The PDK used here is ASAP7 with modified .lib files: the timing, capacitance and power values were changed, while the .lef, .gds and wire RC files are unchanged. All results below are for the modified .lib, and differ from what the original PDK gives.

File: src/rtl/uart_tx_fifo_if.sv
// Byte-push / serial-line bundle between the DebugUnit and the UART transmitter.
// The DebugUnit side uses "master"; the transmitter uses "slave".
interface uart_tx_fifo_if #(
    parameter int FIFO_AW = 4
);
    logic               writeFlag;
    logic [7:0]         dataToSend;
    logic               uart_tx_start;
    logic               uart_tx;
    logic               uart_tx_done;
    logic               fifoFull;
    logic               fifoEmpty;
    logic [FIFO_AW:0]   fifoCount;
    logic               overflow;

    modport master (
        output writeFlag, dataToSend, uart_tx_start,
        input  uart_tx, uart_tx_done, fifoFull, fifoEmpty, fifoCount, overflow
    );

    modport slave (
        input  writeFlag, dataToSend, uart_tx_start,
        output uart_tx, uart_tx_done, fifoFull, fifoEmpty, fifoCount, overflow
    );
endinterface

File: src/rtl/uart_tx_fifo.sv
// Buffered 8N1 UART transmitter: a circular byte FIFO feeding a serialiser FSM.
// Frames run back-to-back while data is queued and the active-low start gate is low.
module uart_tx_fifo #(
    parameter int BAUD_DIV = 5208,
    parameter int FIFO_AW  = 4
) (
    input  logic          clock,
    input  logic          reset,
    uart_tx_fifo_if.slave bus
);
    localparam int               DEPTH      = 2 ** FIFO_AW;
    localparam logic [15:0]      BAUD_LAST  = 16'(BAUD_DIV - 1);
    localparam logic [FIFO_AW:0] FULL_COUNT = {1'b1, {FIFO_AW{1'b0}}};
    localparam logic [FIFO_AW:0] COUNT_ONE  = {{FIFO_AW{1'b0}}, 1'b1};
    localparam logic [FIFO_AW-1:0] PTR_ONE  = {{(FIFO_AW-1){1'b0}}, 1'b1};

    typedef enum logic [1:0] {IDLE, START, DATA, STOP} txState_e;

    txState_e           stateReg, stateNext;
    logic [15:0]        baudReg, baudNext;
    logic [2:0]         bitReg, bitNext;
    logic [7:0]         shiftReg, shiftNext;
    logic               txReg, txNext;
    logic               doneReg;
    logic               overflowReg;
    logic [FIFO_AW-1:0] rdPtrReg, wrPtrReg;
    logic [FIFO_AW:0]   countReg, countNext;
    logic               fullReg, emptyReg;
    logic [7:0]         mem [DEPTH];

    logic pop;
    logic wrEn;
    logic canStart;
    logic lastTick;

    assign canStart = !emptyReg && !bus.uart_tx_start;
    assign lastTick = (baudReg == BAUD_LAST);
    // A full FIFO still takes a write when the serialiser frees a slot this cycle.
    assign wrEn     = bus.writeFlag && (!fullReg || pop);

    always_comb begin
        stateNext = stateReg;
        baudNext  = baudReg + 16'd1;
        bitNext   = bitReg;
        shiftNext = shiftReg;
        txNext    = 1'b1;
        pop       = 1'b0;
        unique case (stateReg)
            IDLE: begin
                baudNext = 16'd0;
                if (canStart) begin
                    pop       = 1'b1;
                    shiftNext = mem[rdPtrReg];
                    stateNext = START;
                    txNext    = 1'b0;
                end
            end
            START: begin
                txNext = 1'b0;
                if (lastTick) begin
                    stateNext = DATA;
                    baudNext  = 16'd0;
                    bitNext   = 3'd0;
                    txNext    = shiftReg[0];
                end
            end
            DATA: begin
                txNext = shiftReg[0];
                if (lastTick) begin
                    baudNext = 16'd0;
                    if (bitReg == 3'd7) begin
                        stateNext = STOP;
                        txNext    = 1'b1;
                    end else begin
                        bitNext   = bitReg + 3'd1;
                        shiftNext = shiftReg >> 1;
                        txNext    = shiftReg[1];
                    end
                end
            end
            STOP: begin
                if (lastTick) begin
                    baudNext = 16'd0;
                    if (canStart) begin
                        pop       = 1'b1;
                        shiftNext = mem[rdPtrReg];
                        stateNext = START;
                        txNext    = 1'b0;
                    end else begin
                        stateNext = IDLE;
                    end
                end
            end
            default: stateNext = IDLE;
        endcase
    end

    always_comb begin
        countNext = countReg;
        case ({wrEn, pop})
            2'b10:   countNext = countReg + COUNT_ONE;
            2'b01:   countNext = countReg - COUNT_ONE;
            default: countNext = countReg;
        endcase
    end

    always_ff @(posedge clock or negedge reset) begin
        if (!reset) begin
            stateReg    <= IDLE;
            baudReg     <= 16'd0;
            bitReg      <= 3'd0;
            shiftReg    <= 8'd0;
            txReg       <= 1'b1;
            doneReg     <= 1'b0;
            overflowReg <= 1'b0;
            rdPtrReg    <= '0;
            wrPtrReg    <= '0;
            countReg    <= '0;
            fullReg     <= 1'b0;
            emptyReg    <= 1'b1;
        end else begin
            stateReg    <= stateNext;
            baudReg     <= baudNext;
            bitReg      <= bitNext;
            shiftReg    <= shiftNext;
            txReg       <= txNext;
            // Registered so the pulse lands exactly on the last stop-bit cycle.
            doneReg     <= (stateNext == STOP) && (baudNext == BAUD_LAST);
            overflowReg <= bus.writeFlag && !wrEn;
            countReg    <= countNext;
            fullReg     <= (countNext == FULL_COUNT);
            emptyReg    <= (countNext == '0);
            if (wrEn) wrPtrReg <= wrPtrReg + PTR_ONE;
            if (pop)  rdPtrReg <= rdPtrReg + PTR_ONE;
        end
    end

    always_ff @(posedge clock) begin
        if (wrEn) mem[wrPtrReg] <= bus.dataToSend;
    end

    assign bus.uart_tx      = txReg;
    assign bus.uart_tx_done = doneReg;
    assign bus.fifoFull     = fullReg;
    assign bus.fifoEmpty    = emptyReg;
    assign bus.fifoCount    = countReg;
    assign bus.overflow     = overflowReg;
endmodule

File: src/flat_wrapper.sv
// flat-port wrapper written by rule: the top's interface ports become plain ports
module uart_tx_fifo_flat 
#(
    parameter int BAUD_DIV = 5208,
    parameter int FIFO_AW  = 4
)
  (clock, reset, bus_writeFlag, bus_dataToSend, bus_uart_tx_start, bus_uart_tx, bus_uart_tx_done, bus_fifoFull, bus_fifoEmpty, bus_fifoCount, bus_overflow);
  uart_tx_fifo_if #(.FIFO_AW(FIFO_AW)) bus_i ();
  input  logic clock;
  input  logic reset;
  input wire logic [$bits(bus_i.writeFlag)-1:0] bus_writeFlag;
  input wire logic [$bits(bus_i.dataToSend)-1:0] bus_dataToSend;
  input wire logic [$bits(bus_i.uart_tx_start)-1:0] bus_uart_tx_start;
  output wire logic [$bits(bus_i.uart_tx)-1:0] bus_uart_tx;
  output wire logic [$bits(bus_i.uart_tx_done)-1:0] bus_uart_tx_done;
  output wire logic [$bits(bus_i.fifoFull)-1:0] bus_fifoFull;
  output wire logic [$bits(bus_i.fifoEmpty)-1:0] bus_fifoEmpty;
  output wire logic [$bits(bus_i.fifoCount)-1:0] bus_fifoCount;
  output wire logic [$bits(bus_i.overflow)-1:0] bus_overflow;
  assign bus_i.writeFlag = bus_writeFlag;
  assign bus_i.dataToSend = bus_dataToSend;
  assign bus_i.uart_tx_start = bus_uart_tx_start;
  assign bus_uart_tx = bus_i.uart_tx;
  assign bus_uart_tx_done = bus_i.uart_tx_done;
  assign bus_fifoFull = bus_i.fifoFull;
  assign bus_fifoEmpty = bus_i.fifoEmpty;
  assign bus_fifoCount = bus_i.fifoCount;
  assign bus_overflow = bus_i.overflow;
  uart_tx_fifo #(.BAUD_DIV(BAUD_DIV), .FIFO_AW(FIFO_AW)) u_core (.clock(clock), .reset(reset), .bus(bus_i));
endmodule
File: config.mk
export PLATFORM = asap7
export DESIGN_NAME = uart_tx_fifo_flat
export DESIGN_NICKNAME = d
export VERILOG_FILES = /design/src/rtl/uart_tx_fifo_if.sv /design/src/rtl/uart_tx_fifo.sv /design/src/flat_wrapper.sv
export SDC_FILE = /design/constraint.sdc
export NUM_CORES = 1
export LEC_CHECK = 0
export BUFFER_PORTS_ARGS = -buffer_cell BUFx2_ASAP7_75t_R
export CAP_MARGIN = 10
export CORE_AREA = 1 1 19.1 19.3
export CORNER = TC
export CTS_CLUSTER_SIZE = 16
export DETAILED_ROUTE_END_ITERATION = 8
export DIE_AREA = 0 0 20.1 20.3
export PLACE_DENSITY_LB_ADDON = 0.1
export RECOVER_POWER = 25
export SLEW_MARGIN = 20
export SYNTH_ARGS = -nofsm -noshare
export SYNTH_HDL_FRONTEND = slang
export SYNTH_SLANG_ARGS = --single-unit
export TC_NLDM_LIB_FILES = /design/modified/asap7sc7p5t_AO_RVT_TT_nldm_211120.lib /design/modified/asap7sc7p5t_INVBUF_RVT_TT_nldm_220122.lib /design/modified/asap7sc7p5t_OA_RVT_TT_nldm_211120.lib /design/modified/asap7sc7p5t_SIMPLE_RVT_TT_nldm_211120.lib /design/modified/asap7sc7p5t_SEQ_RVT_TT_nldm_220123.lib
File: constraint.sdc
# times in ps, capacitances in fF
create_clock -name clock -period 450 [get_ports clock]
set_input_delay 90 -clock clock [delete_from_list [all_inputs] [get_ports clock]]
set_output_delay 90 -clock clock [all_outputs]
set_load 2 [all_outputs]
File: asap7_excerpts/config.mk
# Some lines of asap7/config.mk
# A value set with ?= is a default, which the design's own settings replace.
export DONT_USE_CELLS          = *x1p*_ASAP7* *xp*_ASAP7*
export DONT_USE_CELLS          += SDF* ICG*
export MIN_ROUTING_LAYER       ?= M2
export MIN_CLK_ROUTING_LAYER   ?= M4
export MAX_ROUTING_LAYER       ?= M7
File: asap7_excerpts/tech.lef
# Some lines of asap7/lef/asap7_tech_1x_201209.lef
LAYER M2
  TYPE ROUTING ;
  DIRECTION HORIZONTAL ;
  WIDTH 0.018 ;
  PITCH 0.045 0.036 ;
END M2
LAYER M3
  TYPE ROUTING ;
  DIRECTION VERTICAL ;
  PITCH 0.036 ;
  WIDTH 0.018 ;
END M3
LAYER M4
  TYPE ROUTING ;
  DIRECTION HORIZONTAL ;
  PITCH 0.048 ;
  WIDTH 0.024 ;
END M4
LAYER M5
  TYPE ROUTING ;
  DIRECTION VERTICAL ;
  PITCH 0.048 ;
  WIDTH 0.024 ;
END M5
LAYER M6
  TYPE ROUTING ;
  DIRECTION HORIZONTAL ;
  PITCH 0.064 ;
  WIDTH 0.032 ;
END M6
LAYER M7
  TYPE ROUTING ;
  DIRECTION VERTICAL ;
  PITCH 0.064 ;
  WIDTH 0.032 ;
  TYPE ROUTING ;
  DIRECTION VERTICAL ;
END M7
# Some lines of asap7/lef/asap7sc7p5t_28_R_1x_220121a.lef
SITE asap7sc7p5t
  CLASS CORE ;
  SIZE 0.054 BY 0.270 ;
END asap7sc7p5t
File: asap7_excerpts/setRC.tcl
# Some lines of asap7/setRC.tcl
# Resistance in kohm and capacitance in fF, per um of wire. Final timing uses extracted values instead.
set_layer_rc -layer M2 -resistance 4.62311E-02 -capacitance 1.84542E-01
set_layer_rc -layer M3 -resistance 3.63251E-02 -capacitance 1.53955E-01
set_layer_rc -layer M4 -resistance 2.03083E-02 -capacitance 1.89434E-01
set_layer_rc -layer M5 -resistance 1.93005E-02 -capacitance 1.71593E-01
set_layer_rc -layer M6 -resistance 1.18619E-02 -capacitance 1.76146E-01
set_layer_rc -layer M7 -resistance 1.25311E-02 -capacitance 1.47030E-01
set_wire_rc -signal -resistance 3.23151E-02 -capacitance 1.73323E-01
set_wire_rc -clock -resistance 5.13971E-02 -capacitance 1.44549E-01
File: asap7_excerpts/modified/cells.lib
/* Modified .lib (not the original ASAP7 values) */
/* Excerpt of the modified library that the flow read. It holds, for a selection of cell families,
   the type with the most total area after synthesis of the first run. Some cells of the worst setup
   path after layout of the first run are included. Some of that path's arcs have their delay table,
   with only the index points near the path's slews and loads. Where several tables fit an arc's
   edges, the slowest sets its delay; tables that set no delay on this path are left out. The other
   tables are samples, cut to their first index points. Units and nominal conditions, the same in
   each file, are given once. Other cells, attributes and tables are omitted. */
/* /design/modified/asap7sc7p5t_AO_RVT_TT_nldm_211120.lib (modified) */
library (asap7sc7p5t_AO_RVT_TT_nldm_211120) {
  delay_model : table_lookup;
  capacitive_load_unit (1,ff);
  leakage_power_unit : "1pW";
  time_unit : "1ps";
  voltage_unit : "1V";
  input_threshold_pct_fall : 50;
  input_threshold_pct_rise : 50;
  nom_voltage : 0.7;
  output_threshold_pct_fall : 50;
  output_threshold_pct_rise : 50;
  slew_lower_threshold_pct_fall : 10;
  slew_lower_threshold_pct_rise : 10;
  slew_upper_threshold_pct_fall : 90;
  slew_upper_threshold_pct_rise : 90;
  lu_table_template (delay_template_7x7_x1) {
    variable_1 : input_net_transition;
    variable_2 : total_output_net_capacitance;
  }
  cell (AO21x1_ASAP7_75t_R) {
    area : 0.08748;
    leakage_power () {
      value : 134.68;
    }
    pin (Y) {
      direction : output;
      function : "(A1 * A2) + (B)";
    }
    pin (A1) {
      direction : input;
      capacitance : 0.583826;
    }
    pin (A2) {
      direction : input;
      capacitance : 0.598521;
    }
    pin (B) {
      direction : input;
      capacitance : 0.599274;
    }
  }
  cell (AO221x1_ASAP7_75t_R) {
    area : 0.1458;
    pin (Y) {
      direction : output;
      function : "(A1 * A2) + (B1 * B2) + (C)";
      timing () {
        related_pin : "C";
        timing_sense : positive_unate;
        timing_type : combinational;
        when : "(A1 * !A2 * B1 * !B2)";
        cell_fall (delay_template_7x7_x1) {
          index_1 ("5, 10");
          index_2 ("0.72, 1.44");
          values ( \
            "24.3486, 27.3225", \
            "25.3768, 28.3638" \
          );
        }
      }
    }
    pin (A1) {
      direction : input;
      capacitance : 0.495506;
    }
    pin (A2) {
      direction : input;
      capacitance : 0.459486;
    }
    pin (B1) {
      direction : input;
      capacitance : 0.543728;
    }
    pin (B2) {
      direction : input;
      capacitance : 0.509202;
    }
    pin (C) {
      direction : input;
      capacitance : 0.505741;
    }
  }
}
/* /design/modified/asap7sc7p5t_INVBUF_RVT_TT_nldm_220122.lib (modified) */
library (asap7sc7p5t_INVBUF_RVT_TT_nldm_211120) {
  lu_table_template (delay_template_7x7_x1) {
    variable_1 : input_net_transition;
    variable_2 : total_output_net_capacitance;
  }
  cell (BUFx2_ASAP7_75t_R) {
    area : 0.0729;
    leakage_power () {
      value : 156.89;
    }
    pin (Y) {
      direction : output;
      function : "A";
      timing () {
        related_pin : "A";
        timing_sense : positive_unate;
        timing_type : combinational;
        cell_rise (delay_template_7x7_x1) {
          index_1 ("5, 10");
          index_2 ("1.44, 2.88, 5.76");
          values ( \
            "16.4535, 19.6749, 25.4798", \
            "18.1807, 21.3344, 27.2457" \
          );
        }
      }
    }
    pin (A) {
      direction : input;
      capacitance : 0.523593;
    }
  }
  cell (INVx1_ASAP7_75t_R) {
    area : 0.04374;
    leakage_power () {
      value : 63.4369;
    }
    pin (Y) {
      direction : output;
      function : "!A";
      timing () {
        related_pin : "A";
        timing_sense : negative_unate;
        timing_type : combinational;
        cell_fall (delay_template_7x7_x1) {
          index_1 ("5, 10, 20");
          index_2 ("0.72, 1.44, 2.88");
          values ( \
            "4.26368, 5.96132, 9.28545", \
            "5.47624, 7.21332, 10.5341", \
            "7.17533, 9.49575, 13.0652" \
          );
        }
      }
    }
    pin (A) {
      direction : input;
      capacitance : 0.477345;
    }
  }
}
/* /design/modified/asap7sc7p5t_OA_RVT_TT_nldm_211120.lib (modified) */
library (asap7sc7p5t_OA_RVT_TT_nldm_211120) {
  lu_table_template (delay_template_7x7_x1) {
    variable_1 : input_net_transition;
    variable_2 : total_output_net_capacitance;
  }
  power_lut_template (power_template_7x7_x1) {
    variable_1 : input_transition_time;
    variable_2 : total_output_net_capacitance;
  }
  cell (OA211x2_ASAP7_75t_R) {
    area : 0.11664;
    leakage_power () {
      value : 224.993;
    }
    pin (Y) {
      direction : output;
      function : "(A1 * B * C) + (A2 * B * C)";
      timing () {
        related_pin : "A2";
        timing_sense : positive_unate;
        timing_type : combinational;
        cell_fall (delay_template_7x7_x1) {
          index_1 ("20, 40, 80");
          index_2 ("2.88, 5.76");
          values ( \
            "32.5931, 37.8027", \
            "38.0145, 43.2264", \
            "47.0675, 52.4248" \
          );
        }
      }
      internal_power () {
        related_pin : "C";
        when : "(!A1 * A2 * B)";
        rise_power (power_template_7x7_x1) {
          index_1 ("5, 10, 20");
          index_2 ("1.44, 2.88, 5.76");
          values ( \
            "0.25908, 0.26759, 0.278463", \
            "0.256367, 0.265069, 0.276688", \
            "0.254434, 0.262469, 0.27339" \
          );
        }
      }
    }
    pin (A1) {
      direction : input;
      capacitance : 0.42464;
    }
    pin (A2) {
      direction : input;
      capacitance : 0.44971;
    }
    pin (B) {
      direction : input;
      capacitance : 0.342616;
    }
    pin (C) {
      direction : input;
      capacitance : 0.351875;
    }
  }
}
/* /design/modified/asap7sc7p5t_SIMPLE_RVT_TT_nldm_211120.lib (modified) */
library (asap7sc7p5t_SIMPLE_RVT_TT_nldm_211120) {
  lu_table_template (delay_template_7x7_x1) {
    variable_1 : input_net_transition;
    variable_2 : total_output_net_capacitance;
  }
  power_lut_template (power_template_7x7_x1) {
    variable_1 : input_transition_time;
    variable_2 : total_output_net_capacitance;
  }
  cell (AND3x1_ASAP7_75t_R) {
    area : 0.08748;
    leakage_power () {
      value : 122.927;
    }
    pin (Y) {
      direction : output;
      function : "(A * B * C)";
      timing () {
        related_pin : "B";
        timing_sense : positive_unate;
        timing_type : combinational;
        cell_fall (delay_template_7x7_x1) {
          index_1 ("20, 40");
          index_2 ("0.72, 1.44, 2.88");
          values ( \
            "18.5728, 21.0922, 25.6935", \
            "23.3747, 25.9867, 30.6918" \
          );
        }
      }
    }
    pin (A) {
      direction : input;
      capacitance : 0.477702;
    }
    pin (B) {
      direction : input;
      capacitance : 0.447942;
    }
    pin (C) {
      direction : input;
      capacitance : 0.447355;
    }
  }
  cell (FAx1_ASAP7_75t_R) {
    area : 0.20412;
    leakage_power () {
      value : 386.184;
    }
    pin (CON) {
      direction : output;
      function : "(!A * !B) + (!A * !CI) + (!B * !CI)";
      timing () {
        related_pin : "CI";
        timing_sense : negative_unate;
        timing_type : combinational;
        when : "(A * !B)";
        cell_fall (delay_template_7x7_x1) {
          index_1 ("40, 80");
          index_2 ("1.44, 2.88");
          values ( \
            "21.6656, 27.8596", \
            "28.2863, 36.5391" \
          );
        }
      }
    }
    pin (SN) {
      direction : output;
      function : "(A * B * !CI) + (A * !B * CI) + (!A * B * CI) + (!A * !B * !CI)";
    }
    pin (A) {
      direction : input;
      capacitance : 1.53465;
    }
    pin (B) {
      direction : input;
      capacitance : 1.67724;
    }
    pin (CI) {
      direction : input;
      capacitance : 1.25535;
    }
  }
  cell (NAND2x1_ASAP7_75t_R) {
    area : 0.08748;
    leakage_power () {
      value : 148.714;
    }
    pin (Y) {
      direction : output;
      function : "(!A) + (!B)";
      timing () {
        related_pin : "B";
        timing_sense : negative_unate;
        timing_type : combinational;
        cell_rise (delay_template_7x7_x1) {
          index_1 ("5, 10, 20");
          index_2 ("0.72, 1.44, 2.88, 5.76");
          values ( \
            "5.21978, 7.11921, 10.7533, 17.8715", \
            "6.30044, 8.16453, 11.8062, 18.9672", \
            "8.25121, 10.4035, 14.0439, 21.1732" \
          );
        }
      }
      internal_power () {
        related_pin : "B";
        rise_power (power_template_7x7_x1) {
          index_1 ("5, 10");
          index_2 ("0.72, 1.44");
          values ( \
            "0.201651, 0.209672", \
            "0.193718, 0.200002" \
          );
        }
      }
    }
    pin (A) {
      direction : input;
      capacitance : 0.871361;
    }
    pin (B) {
      direction : input;
      capacitance : 0.871491;
    }
  }
  cell (NOR2x1_ASAP7_75t_R) {
    area : 0.08748;
    leakage_power () {
      value : 109.964;
    }
    pin (Y) {
      direction : output;
      function : "(!A * !B)";
      timing () {
        related_pin : "A";
        timing_sense : negative_unate;
        timing_type : combinational;
        cell_rise (delay_template_7x7_x1) {
          index_1 ("5, 10, 20");
          index_2 ("0.72, 1.44");
          values ( \
            "9.02126, 11.7484", \
            "10.4828, 13.2314", \
            "12.8032, 15.8618" \
          );
        }
      }
    }
    pin (A) {
      direction : input;
      capacitance : 0.971319;
    }
    pin (B) {
      direction : input;
      capacitance : 0.986665;
    }
  }
  cell (OR3x1_ASAP7_75t_R) {
    area : 0.08748;
    leakage_power () {
      value : 180.779;
    }
    pin (Y) {
      direction : output;
      function : "(A) + (B) + (C)";
      timing () {
        related_pin : "A";
        timing_sense : positive_unate;
        timing_type : combinational;
        cell_rise (delay_template_7x7_x1) {
          index_1 ("5, 10, 20");
          index_2 ("0.72, 1.44, 2.88");
          values ( \
            "10.3777, 12.7647, 17.3009", \
            "11.6847, 14.0672, 18.6106", \
            "13.9272, 16.3155, 20.8639" \
          );
        }
      }
    }
    pin (A) {
      direction : input;
      capacitance : 0.597424;
    }
    pin (B) {
      direction : input;
      capacitance : 0.558593;
    }
    pin (C) {
      direction : input;
      capacitance : 0.558881;
    }
  }
  cell (TIEHIx1_ASAP7_75t_R) {
    area : 0.04374;
    leakage_power () {
      value : 0.964516;
    }
    pin (H) {
      direction : output;
      function : "1";
    }
  }
  cell (XNOR2x2_ASAP7_75t_R) {
    area : 0.16038;
    leakage_power () {
      value : 364.267;
    }
    pin (Y) {
      direction : output;
      function : "(A * B) + (!A * !B)";
      timing () {
        related_pin : "B";
        timing_sense : negative_unate;
        timing_type : combinational;
        when : "!A";
        cell_rise (delay_template_7x7_x1) {
          index_1 ("10, 20, 40");
          index_2 ("1.44, 2.88");
          values ( \
            "16.3556, 18.1598", \
            "17.9972, 19.8151", \
            "20.7179, 22.5342" \
          );
        }
      }
    }
    pin (A) {
      direction : input;
      capacitance : 1.03101;
    }
    pin (B) {
      direction : input;
      capacitance : 0.996769;
    }
  }
}
/* /design/modified/asap7sc7p5t_SEQ_RVT_TT_nldm_220123.lib (modified) */
library (asap7sc7p5t_SEQ_RVT_TT_nldm_220123) {
  lu_table_template (delay_template_7x7) {
    variable_1 : input_net_transition;
    variable_2 : total_output_net_capacitance;
  }
  power_lut_template (passive_power_template_7x1) {
    variable_1 : input_transition_time;
  }
  cell (DFFASRHQNx1_ASAP7_75t_R) {
    area : 0.37908;
    pin (QN) {
      direction : output;
      function : "IQN";
      timing () {
        related_pin : "CLK";
        timing_sense : non_unate;
        timing_type : rising_edge;
        cell_fall (delay_template_7x7) {
          index_1 ("10, 20");
          index_2 ("2.88, 5.76, 11.52");
          values ( \
            "62.0509, 74.1371, 93.5946", \
            "65.0756, 77.1639, 96.6231" \
          );
        }
      }
    }
    pin (CLK) {
      direction : input;
      capacitance : 0.532334;
    }
    pin (D) {
      direction : input;
      capacitance : 0.645931;
    }
    pin (RESETN) {
      direction : input;
      capacitance : 0.850758;
    }
    pin (SETN) {
      direction : input;
      capacitance : 1.24137;
    }
    ff (IQN,IQNN) {
      clear : "!SETN";
      clocked_on : "CLK";
      next_state : "!D";
      preset : "!RESETN";
    }
  }
  cell (DFFHQNx1_ASAP7_75t_R) {
    area : 0.2916;
    leakage_power () {
      value : 466.366;
    }
    pin (QN) {
      direction : output;
      function : "IQN";
    }
    pin (CLK) {
      direction : input;
      capacitance : 0.545946;
      internal_power () {
        when : "(!D * !QN)";
        fall_power (passive_power_template_7x1) {
          index_1 ("5, 10, 20");
          values ( \
            "0.591052, 0.587517, 0.581441" \
          );
        }
      }
    }
    pin (D) {
      direction : input;
      capacitance : 0.642645;
    }
    ff (IQN,IQNN) {
      clocked_on : "CLK";
      next_state : "!D";
    }
  }
}
# results with the modified .lib
; Yosys cells after proc, flatten, opt, wreduce, memory -nomap -nowiden
; Memory sizes are Yosys's and may differ from the RTL's.
; Index checks and enable logic that the tools add are counted.
[totals]
regBits = 47
n_memories = 1
latchBits = 0
mem_bits_ro = 0
mem_bits_rw = 128
inputBits = 12
[mem_list]
columns = memory, depth, word_bits, rd, rd_clocked_by_memory_dff, write_ports, line_no
row1 = u_core.mem, 16, 8, 1, 0, 1, uart_tx_fifo.sv:29  ; logic [7:0] mem [DEPTH];
[classes]
mul = 0
muxes = 30
shift = 0
reduce_logical = 16
n_eq_ne = 14
add_sub_neg = 6
n_lt_le_gt_ge = 0
div = 0
bitwise_logic = 0
[ops]
columns = op, n
row1 = "16-bit by 13-bit equality test with 1-bit output, second input constant", 2
row2 = 8-bit two-way mux, 4
row3 = 16-bit one-hot mux with 2 select lines, 1
row4 = 8-bit one-hot mux with 3 select lines, 1
row5 = "16-bit by 1-bit adder with 16-bit output, second input constant", 1
row6 = 16-bit two-way mux, 1
row7 = 1-bit two-way mux, 10
row8 = 2-bit two-way mux, 5
row9 = 5-bit one-hot mux with 2 select lines, 1
row10 = 3-bit two-way mux, 3
row11 = "4-bit by 1-bit adder with 4-bit output, second input constant", 2
row12 = "2-bit equality test, second input constant", 4
row13 = 2-bit one-hot mux with 4 select lines, 1
row14 = 4-bit AND reduction, 2
row15 = "2-bit by 1-bit != test with 1-bit output, second input constant", 3
row16 = 3-bit one-hot mux with 2 select lines, 1
row17 = "5-bit by 1-bit adder with 5-bit output, second input constant", 1
row18 = "5-bit equality test, second input constant", 1
row19 = 5-bit zero test, 1
row20 = "5-bit by 1-bit subtractor with 5-bit output, second input constant", 1
row21 = "2-bit by 1-bit equality test with 1-bit output, second input constant", 2
row22 = 1-bit logical AND, 4
row23 = 1-bit zero test, 4
row24 = 1-bit one-hot mux with 4 select lines, 1
row25 = other kinds (9), 9

; Depth between registers and ports, before layout
; Gate-level depths: netlist of the first run.
[depth]
word_depth = 10
depth_mapped = 14
ltp_nobuf = 12

; Least setup slack after synthesis of the first run
; OpenSTA, ideal clock, no wires.
[synth_path]
kind = flip-flop to flip-flop
startpoint = register u_core.stateReg[0]
endpoint = register u_core.emptyReg, in the netlist u_core.bus.fifoEmpty
synth_period_minus_slack_ps = 366.4
setup_slack_ps = 83.6
stages_incl_launch_ff = 15
setup_ps = 16.7
arrival_time_ps = 349.7
n_path_buf = 2
path_cell_list = DFFASRHQNx1 > AND2x2 > OA211x2 > BUFx2 > AND2x2 > NAND2x1 > INVx1 > FAx1 > FAx1 > AND3x1 > AND2x2 > AO221x1 > XNOR2x2 > OA211x2 > BUFx2
[synth_between]
elab_chain_len = 7
[synth_lines]
columns = element, line_no
row1 = start: declaration, uart_tx_fifo.sv:19  ; txState_e stateReg, stateNext;
row2 = start signal: assignment, uart_tx_fifo.sv:122  ; stateReg <= stateNext;
row3 = 2-bit equality test or 2-bit zero test (tied branches), uart_tx_fifo.sv:48  ; unique case (stateReg)
row4 = 1-bit one-hot mux with 2 select lines *, uart_tx_fifo.sv:48
row5 = 1-bit logical OR, uart_tx_fifo.sv:39  ; assign wrEn = bus.writeFlag && (!fullReg || pop);
row6 = 1-bit logical AND, uart_tx_fifo.sv:39
row7 = 2-bit by 1-bit equality test with 1-bit output or 2-bit equality test (tied branches), uart_tx_fifo.sv:100  ; case ({wrEn, pop})
row8 = 5-bit one-hot mux with 2 select lines *, uart_tx_fifo.sv:100
row9 = 5-bit zero test *, uart_tx_fifo.sv:132  ; emptyReg <= (countNext == '0);
row10 = end signal: assignment, uart_tx_fifo.sv:132
row11 = end: declaration, uart_tx_fifo.sv:28  ; logic fullReg, emptyReg;
; Every way passes the cells marked *; elsewhere a longest branch is shown, timed or not.
; A chain may end at the register's enable or synchronous reset.

; Worst setup path in the final report of the first run
[layout_path]
startpoint = register u_core.stateReg[1]
endpoint = register u_core.fullReg, in the netlist u_core.bus.fifoFull
[layout_between]
elab_chain_len = 7
[layout_lines]
columns = element, line_no
row1 = 2-bit equality test or 2-bit zero test (tied branches), uart_tx_fifo.sv:48
row2 = 1-bit one-hot mux with 2 select lines *, uart_tx_fifo.sv:48
row3 = 1-bit logical OR, uart_tx_fifo.sv:39
row4 = 1-bit logical AND, uart_tx_fifo.sv:39
row5 = 2-bit by 1-bit equality test with 1-bit output or 2-bit equality test (tied branches), uart_tx_fifo.sv:100
row6 = 5-bit one-hot mux with 2 select lines *, uart_tx_fifo.sv:100
row7 = 5-bit equality test *, uart_tx_fifo.sv:131  ; fullReg <= (countNext == FULL_COUNT);
row8 = end signal: assignment, uart_tx_fifo.sv:131
row9 = end: declaration, uart_tx_fifo.sv:28
; Marked as above.

; Use of the excerpt's cells after synthesis of the first run
[synth_cell_usage]
columns = cell_type, n, area_um2
row1 = DFFHQNx1, 128, 37.325
row2 = DFFASRHQNx1, 47, 17.817
row3 = NAND2x1, 132, 11.547
row4 = OA211x2, 67, 7.815
row5 = AO21x1, 84, 7.348
row6 = NOR2x1, 83, 7.261
row7 = INVx1, 105, 4.593
row8 = OR3x1, 47, 4.112
row9 = BUFx2, 52, 3.791
row10 = AND3x1, 29, 2.537
row11 = XNOR2x2, 14, 2.245
row12 = FAx1, 2, 0.408
row13 = AO221x1, 2, 0.292
row14 = TIEHIx1, 1, 0.044
row15 = types not in the excerpt (20), 193, 21.491
row16 = total, 986, 128.625

; Slew, load and delay along the final worst setup path of the first run
; With extracted wires. A load is pins plus wire; the timer also models wire resistance, so a delay can differ from the table's value at that load.
[layout_path_start]
kind = flip-flop to flip-flop
launch_clock_arrival_ps = 83.4
[layout_path_arcs]
columns = cell_type, pins, edges, wire_delay_in_ps, input_slew_ps, fanout, load_fF, cell_delay_ps
row1 = DFFASRHQNx1, CLK -> QN, rise -> fall, 0.0, 18.8, 7, 5.34, 74.8
row2 = AND2x2, B -> Y, fall -> fall, 0.5, 50.4, 6, 5.52, 38.4
row3 = OA211x2, A2 -> Y, fall -> fall, 0.2, 23.8, 7, 5.05, 37.2
row4 = AND2x2, B -> Y, fall -> fall, 0.8, 24.0, 2, 1.59, 24.4
row5 = NAND2x1, B -> Y, fall -> rise, 0.1, 10.8, 2, 2.30, 10.4
row6 = INVx1, A -> Y, rise -> fall, 0.1, 17.8, 1, 1.41, 8.8
row7 = FAx1, CI -> CON, fall -> rise, 0.1, 9.9, 3, 2.45, 24.7
row8 = FAx1, CI -> CON, rise -> fall, 0.1, 44.9, 2, 1.52, 22.8
row9 = AND3x1, B -> Y, fall -> fall, 0.1, 27.3, 2, 1.02, 21.4
row10 = AND2x2, B -> Y, fall -> fall, 0.1, 10.3, 1, 0.56, 17.8
row11 = AO221x1, C -> Y, fall -> fall, 0.0, 7.0, 1, 1.03, 26.0
row12 = XNOR2x2, B -> Y, fall -> rise, 0.1, 11.9, 3, 1.65, 16.9
row13 = OA211x2, B -> Y, rise -> rise, 0.1, 7.4, 1, 0.82, 21.1
[layout_path_end]
arrival_time_ps = 430.4
t_required_ps = 514.6
setup_slack_ps = 84.2

# results with the modified .lib
==> impl_metrics.yaml, run 1 <==
run_status:
  outcome: "completed"
final_layout:
  final_cells: 1155
  drive_gt1_share_pct: 25.7
  regArea_sq_um: 55.1
  fillCellCount: 1672
  syn2layout_area_growth_pct: 6.49
  fin_nets: 1023
  final_area_sq_um: 137
  diodes: 0
  multi_input_area_sq_um: 62.5
synth:
  yosysTopAreaCell: "DFFHQNx1"
  synth_area_leaders: "DFFHQNx1 (29%), DFFASRHQNx1 (14%), NAND2x1 (9.0%)"
  ys_seq_area_share_pct: 42.9
  synth_area_sq_um: 129
  synth_common_cells: "NAND2x1 (132), DFFHQNx1 (128), INVx1 (105)"
  syn-instance-count: 986
  syn_area_per_cell_sq_um: 0.130
  yosysUniqueCellTypes: 34
  synthArstFlopShare_pct: 26.9
  ys_ff_latch: 175
  synth_ff_type: "DFFHQNx1"
  post-synth-top-area-fraction_pct: 29.0
  yosysMostFrequentCell: "NAND2x1"
  ys_warn_count: 1
placement:
  dpl.cell_count: 1124
  place_hpwl_um: 1680
  portBuffers: 21
  gp_congestion: 0.548
  post_dp_cell_area_sq_um: 131
die:
  die_w_um: 20.1
  rows: 67
  die_area_sq_um: 408
  core_area_sq_um: 326
  die_h_um: 20.3
  initial_utilization_pct: 39.4
  boundaryPins: 22
worst_setup_path:
  cpPeakStageDelay_ps: 75
  worstPathRequired_ps: 515
  cp-start-kind: "register"
  critical_path.endpoint_type: "register"
  cp_max_fo: 7
  cp_slowest_cell: "DFFASRHQNx1"
  critPathKind: "reg -> reg"
  arrival_ps: 430
  worstPathCellList: "AND2x2 -> OA211x2 -> AND2x2 -> NAND2x1 -> INVx1 -> FAx1 -> FAx1 -> AND3x1 -> AND2x2 -> AO221x1 -> XNOR2x2 -> OA211x2"
  path_common_cell: "AND2x2"
clock_network:
  clk_latency_ps: 85
  numCtsBuffers: 17
  cts.hold.buffers_added: 0
  cts_tree: "built"
  ctsResizeCount: 0
  clockBufferDepth: 2
  cts.sinks: 175
  clkTransAtPathRegs_ps: 19
  cts_root_buffer: "BUFx4"
  cts_setup_buffers: 0
  htreeDepth: 4
route:
  vias: 8294
  first_pass_iters: 5
  wirelength_um: 2580
  remaining_drc_errors: 0
  antenna_left: 0
  routedWlPerCell_um: 2.23
  drt-vias-per-instance: 7.18
  drtIter0Drc: 149
grt:
  grt_max_degree: 35
  grt_use_total_pct: 7.85
  grt_pass1_vias: 7494
  grt_pass1_wl_um: 4010
  grt-ovfl-total: 0
pwr:
  peakVddDrop_mv: 3.72
  p_per_area_nw_per_um2: 18600
  p_leak_nw: 163
timing:
  period_needed_ps: 366
  finalSetupViolCount: 0
  fin_worst_skew_ps: 6.42
  fmax_mhz: 2730
  relSlewSlack_pct: 45.7
  tns_ps: 0
  drv_slew: 0
  tightest_slew_ps: 174
  rsz0062_at_grt: "false"
  post-route-period-util_pct: 81.3
  finalHoldViolCount: 0
flow_run:
  max_cap_violations: 0
hold_path:
  hold_path.class: "in -> async"
[cells by family after synthesis]
| family | Yosys count | share of synthesized area [%] |
|---|---|---|
| AOI/OAI and AO/OA | 250 | 20.2 |
| xor gates and xnor gates | 18 | 2.24 |
| adders and majority gates | 3 | 0.419 |
| buffers and inverters | 181 | 8.49 |
| DFF | 175 | 42.9 |
| other | 1 | 0.0340 |
| and+or+nand+nor | 358 | 25.7 |
[flip-flops by register name (all words and copies together), names as in the netlist]
register	count
u_core.wrPtrReg	4
u_core.rdPtrReg	4
u_core.bus.fifoFull	1
u_core.bus.fifoEmpty	1
u_core.baudReg	16
u_core.shiftReg	8
u_core.bus.uart_tx	1
u_core.bus.uart_tx_done	1
u_core.bitReg	3
u_core.bus.fifoCount	5
u_core.stateReg	2
u_core.mem	128
u_core.bus.overflow	1
[power by group]
| group | switching (mW) | internal, mW |
|---|---|---|
| Sequential | 0.169 | 0.833 |
| Clock | 0.203 | 0.213 |
| Combinational | 0.445 | 0.677 |
[layer usage]
metal / vias to the layer above / wire length [um] / GRT usage (%)
M1: 3294 / - / -
M2: 4735 / 1200 / 19.6
M3: 252 / 1240 / 15.4
M4: 13 / 121 / 1.97
M5: 0 / 20 / 1.27
M6: 0 / 0 / 0
M7: - / 0 / 0
[worst paths after layout]
path,from,to,slack [ps],cells past startpoint
setup / recovery,u_core.stateReg[1]$_DFF_PN0_,u_core.bus.fifoFull$_DFF_PN0_,84,12
hold / removal,reset,u_core.bus.fifoCount[1]$_DFF_PN0_,34,1
setup reg to reg,u_core.stateReg[1]$_DFF_PN0_,u_core.bus.fifoFull$_DFF_PN0_,84,12
hold reg to reg,u_core.mem[11][2]$_DFFE_PP_,u_core.mem[11][2]$_DFFE_PP_,52,2
max in group asynchronous,reset,u_core.baudReg[9]$_DFF_PN0_,295,2
min in group clock,bus_dataToSend[2],u_core.mem[10][2]$_DFFE_PP_,49,2
[placed cells by master (no fill, tap or decap), types with 47 or more instances in the layout]
cell type    synthesis  final
OA211x2             67     67
NAND2x1            132    132
OA21x2              64     64
NOR2x1              83     83
AO21x1              84     84
OR3x1               47     47
TIEHIx1              1     47
DFFASRHQNx1         47     47
DFFHQNx1           128    128
INVx1              105    105
[per-stage QoR]
stage          setup WS, ps  hold slack, ps  total power, mW  util, %
3_3_place_gp           92.0            52.1             2.14     40.1
5_1_grt                70.8            35.0             2.64     42.0
2_1_floorplan          83.6            51.1             2.04        -
4_1_cts                85.9            38.6             2.55     42.0
6_report               84.2            34.2             2.54     42.0
3_5_place_dp           90.6            51.8             2.14     40.1
[critical path: cells and delay by family (launching register included)]
kind | cells | cell delay, ps
and+or+nand+nor | 5 | 112
AOI/OAI and AO/OA | 3 | 84
DFF | 1 | 75
adders and majority gates | 2 | 48
xor gates and xnor gates | 1 | 17
buffers and inverters | 1 | 9
[cell type report]
class,instances,share of cell area (%)
Tap cell,134,2.85
Tie cell,47,1.50
Clock buffer,19,2.67
Inverter,106,3.40
Multi-Input combinational cell,629,45.6
Clock inverter,12,1.77
Timing Repair Buffer,33,1.92
Sequential cell,175,40.3
No activity file was read; power rests on OpenSTA's default activity.
==> inputs of run 2 (changes only) <==
clock period = 340 ps   (was 450 ps; I/O delays follow)
# results with the modified .lib
==> impl_metrics.yaml, run 2 (same netlist as run 1, synthesis figures left out) <==
route:
  vias: 8453
  drtIter0Drc: 249
  antenna_left: 0
  drt-vias-per-instance: 7.08
  remaining_drc_errors: 0
  routedWlPerCell_um: 2.18
  wirelength_um: 2600
  first_pass_iters: 4
clock_network:
  numCtsBuffers: 17
  htreeDepth: 4
  clockBufferDepth: 2
  cts.sinks: 175
  cts_tree: "built"
  clkTransAtPathRegs_ps: 18
  cts_root_buffer: "BUFx4"
  clk_latency_ps: 86
final_layout:
  top_register: "u_core.mem"
  final_area_sq_um: 141
  mostFrequentLayoutCell: "NAND2x1"
  drive_gt1_share_pct: 28.7
  diodes: 0
  largestRegisters: "u_core.mem x128, u_core.baudReg x16, u_core.shiftReg x8"
  largest_register_ffs: 128
  final_cell_mix: "NAND2x1 (131), DFFHQNx1 (128), INVx1 (104), AO21x1 (84), NOR2x1 (83)"
  syn2layout_area_growth_pct: 9.66
  final_cells: 1194
  fin_nets: 1061
grt:
  grt_pass1_wl_um: 4010
  grt_pass1_vias: 7365
  grt-ovfl-total: 0
  grt_use_total_pct: 7.86
  grt_max_degree: 39
pwr:
  p_comb_share_pct: 45.3
  sw_frac_of_total_pct: 32.0
  p_total_mw: 3.41
  p_int_mw: 2.32
  p_leak_nw: 171
  switching_power_mw: 1.09
  peakVddDrop_mv: 5.98
  clock_power_share_pct: 16.3
  seqPwrFrac_pct: 38.3
  p_per_area_nw_per_um2: 24200
placement:
  gp_congestion: 0.543
  post_dp_cell_area_sq_um: 134
  place_hpwl_um: 1740
  dpl.cell_count: 1158
  portBuffers: 21
die:
  boundaryPins: 22
  die_area_sq_um: 408
  die_h_um: 20.3
  rows: 67
  initial_utilization_pct: 39.4
  die_w_um: 20.1
  core_area_sq_um: 326
worst_setup_path:
  path_delay_family: "simple AND/OR/NAND/NOR gates"
  reg2reg_depth: 12
  critPathKind: "reg -> reg"
  path_common_cell: "FAx1"
  cpPeakStageDelay_ps: 57
  cp_slowest_cell: "DFFASRHQNx1"
  cp_num_cells: 12
  worstPathCellList: "NOR2x1 -> AND5x2 -> AO21x2 -> NAND2x2 -> INVx2 -> FAx1 -> FAx1 -> AND3x1 -> AND2x2 -> AO221x1 -> XNOR2x2 -> OA211x2"
  worst-path-buf-inv: 1
  cp-start-kind: "register"
  critical_path.endpoint_type: "register"
  arrival_ps: 404
  cp_max_fo: 6
  ff2ff_setup_slack_ps: 11
  worstPathRequired_ps: 415
timing:
  drv_slew: 0
  tns_ps: 0
  fin_worst_skew_ps: 7.53
  fmax_mhz: 3040
  fin_hold_ws_ps: 5.74
  tightest_slew_ps: 143
  finalSetupViolCount: 0
  relSlewSlack_pct: 55.2
  finalHoldViolCount: 0
  post-route-period-util_pct: 96.6
  period_needed_ps: 329
  rsz0062_at_grt: "false"
flow_run:
  max_cap_violations: 0
run_status:
  outcome: "completed"
hold_path:
  hold_path.class: "in -> async"
-- run 2: metrics by stage --
step	setup slack, ps	utilization, %
floorplan	-10.5	-
global placement	11.2	41.2
detailed placement	8.70	41.2
CTS	3.84	43.2
global route	1.21	43.2
finish	11.4	43.2
-- run 2: cell type report --
type | instances | area (sq um)
flip-flops and latches | 175 | 55.1
tie cells | 47 | 2.06
clock inverters | 13 | 2.70
well taps | 134 | 3.91
multi-input cells | 629 | 62.9
inverters | 106 | 4.67
fillers | 1708 | 185
repair buffers | 71 | 5.99
clock buffers | 19 | 3.72
-- run 2: final timing paths --
path                                              from                              to
max reg2reg                u_core.baudReg[0]$_DFF_PN0_  u_core.bus.fifoEmpty$_DFF_PN1_
max in group asynchronous                        reset  u_core.shiftReg[5]$_DFFE_PN0P_
min reg2reg                 u_core.mem[9][7]$_DFFE_PP_      u_core.mem[9][7]$_DFFE_PP_
min                                              reset    u_core.baudReg[14]$_DFF_PN0_
min in group clock                   bus_dataToSend[3]      u_core.mem[9][3]$_DFFE_PP_
max                        u_core.baudReg[0]$_DFF_PN0_  u_core.bus.fifoEmpty$_DFF_PN1_
-- run 2: power groups by stage --
stage               clock network, mW  registers [mW]  logic, mW
floorplan                           0            1.31       1.39
global placement                    0            1.33       1.54
detailed placement                  0            1.33       1.54
CTS                             0.567            1.31       1.55
global route                    0.584            1.32       1.62
finish                          0.557            1.31       1.54
-- run 2: worst reg2reg max path, stage by stage, from the launching register on --
cell and delay (ps):
DFFASRHQNx1 57, NOR2x1 20, AND5x2 46, AO21x2 30, NAND2x2 10, INVx2 6, FAx1 16, FAx1 22
AND3x1 29, AND2x2 19, AO221x1 17, XNOR2x2 20, OA211x2 28
-- run 2: what timing repair did --
item / in CTS / in global routing
hold buffers: 0 / 0
setup buffers: 0 / 4
endpoints found under the setup margin: 0 / 2
resized for setup: 0 / 0
-- run 2: metal layers --
layer / wire length (um) / GRT usage (%)
M7: 0 / 0
M2: 1270 / 20.7
M5: 22 / 1.36
M4: 127 / 2.02
M3: 1180 / 14.4
M6: 0 / 0
==> inputs of run 3 (changes only) <==
CORE_AREA = 1 1 16.3 16.5   (was 1 1 19.1 19.3)
DIE_AREA = 0 0 17.3 17.5   (was 0 0 20.1 20.3)
GPL_ROUTABILITY_DRIVEN = 1   (was unset)
# results with the modified .lib
==> impl_metrics.yaml, run 3 (same netlist as run 1, synthesis figures left out) <==
timing:
  period_needed_ps: 337
  finalHoldViolCount: 0
  finalSetupViolCount: 0
  fmax_mhz: 2960
  post-route-period-util_pct: 99.3
  fin_hold_ws_ps: 9.27
  drv_slew: 0
  layout_setup_ws_ps: 2.50
  rsz0062_at_grt: "false"
  fin_worst_skew_ps: 8.38
  tightest_slew_ps: 236
  relSlewSlack_pct: 26.1
pwr:
  p_per_area_nw_per_um2: 24500
  peakVddDrop_mv: 7.63
  p_leak_nw: 172
  p_total_mw: 3.46
run_status:
  outcome: "completed"
grt:
  grt_pass1_vias: 7582
  grt_max_degree: 103
  grt_use_total_pct: 9.90
  grt-ovfl-total: 0
  grt_pass1_wl_um: 3870
clock_network:
  htreeDepth: 4
  clk_latency_ps: 85
  clockBufferDepth: 2
  numCtsBuffers: 17
  cts_root_buffer: "BUFx4"
  cts_tree: "built"
  cts.sinks: 175
  clkTransAtPathRegs_ps: 19
  cts_setup_buffers: 0
placement:
  gp_congestion: 0.555
  dp_slack_ps: 13.7
  place_hpwl_um: 1560
  portBuffers: 21
die:
  boundaryPins: 22
  die_h_um: 17.5
  initial_utilization_pct: 54.9
  die_w_um: 17.3
  die_area_sq_um: 303
  rows: 57
  core_area_sq_um: 234
worst_setup_path:
  critPathKind: "reg -> reg"
  path_common_cell: "OA211x2"
  cp_slowest_cell: "DFFASRHQNx1"
  crit_path_start: "u_core.rdPtrReg[0]$_DFFE_PN0P_"
  cp-start-kind: "register"
  worstPathRequired_ps: 414
  arrival_ps: 412
  cp_max_fo: 102
  critical_path.endpoint_type: "register"
  crit-reg2reg-launch: "u_core.rdPtrReg[0]$_DFFE_PN0P_"
  cpPeakStageDelay_ps: 65
  worstPathCellList: "BUFx24 -> OA211x2 -> AO21x1 -> OA211x2 -> OR3x1 -> AO32x1"
final_layout:
  top_register: "u_core.mem"
  fin_nets: 1052
  mostFrequentLayoutCell: "NAND2x1"
  diodes: 0
  largestRegisters: "u_core.mem x128, u_core.baudReg x16, u_core.shiftReg x8"
  largest_register_ffs: 128
  drive_gt1_share_pct: 28.1
  final_cell_mix: "NAND2x1 (131), DFFHQNx1 (128), INVx1 (104), AO21x1 (84), NOR2x1 (83)"
  syn2layout_area_growth_pct: 9.65
route:
  vias: 8523
  drtIter0Drc: 178
  first_pass_iters: 3
  drt-vias-per-instance: 7.32
  remaining_drc_errors: 0
  routedWlPerCell_um: 2.06
  antenna_left: 0
  wirelength_um: 2400
flow_run:
  max_cap_violations: 0
hold_path:
  hold_path.class: "in -> async"
==> run 3: per-stage QoR <==
stage	instances	TNS [ps]	utilization [%]	cell area, sq um
floorplan	1032	-21.0	-	131
global placement	1132	0	57.0	133
CTS	1165	0	60.2	141
global route	1165	0	60.2	141
finish	1165	0	60.2	141
detailed placement	1132	0	57.0	133
==> run 3: per-layer routing <==
layer,wire length (um),share of wire (%),global-route usage (%),vias to the layer above
M1,-,-,-,3353
M2,1040,43,25.0,4787
M3,1160,48,19.7,353
M4,171,7.1,1.82,30
M5,31,1.3,1.69,0
M6,0,0,0,0
M7,0,0,0,-
==> run 3: layout make-up <==
cell class / instances / area (sq um)
inverters: 106 / 4.67
flip-flops and latches: 175 / 55.1
well taps: 114 / 3.32
tie cells: 47 / 2.06
clock buffers: 17 / 3.37
multi-input cells: 629 / 62.9
clock inverters: 15 / 4.17
repair buffers: 62 / 5.44
fillers: 1286 / 93.3
==> run 3: worst paths after layout <==
path	endpoint	slack, ps	cells past startpoint
max in group asynchronous	u_core.shiftReg[5]$_DFFE_PN0P_	210	3
worst max-delay path	u_core.shiftReg[0]$_DFFE_PN0P_	3	6
worst min-delay path	u_core.baudReg[14]$_DFF_PN0_	9	2
worst min register to register	u_core.mem[3][3]$_DFFE_PP_	52	2
worst max register to register	u_core.shiftReg[0]$_DFFE_PN0P_	3	6
min in group clock	u_core.mem[3][4]$_DFFE_PP_	23	2
==> run 3: power breakdown <==
group | internal, mW | switching [mW]
Combinational | 0.928 | 0.606
Sequential | 1.10 | 0.202
Clock | 0.308 | 0.316
Total | 2.34 | 1.12
==> run 3: critical path: cells and delay by family, from the launching register on <==
family                 cells  cell delay (ps)
AOI/OAI and AO/OA          4              134
and+or+nand+nor            1               23
buffers and inverters      1               34
DFF                        1               65
==> run 3: repair_timing <==
action,4_1_cts,5_1_grt
hold buffers,1,0
gates resized for setup,0,0
endpoints found under the hold margin,15,0
endpoints found under the setup margin,0,2
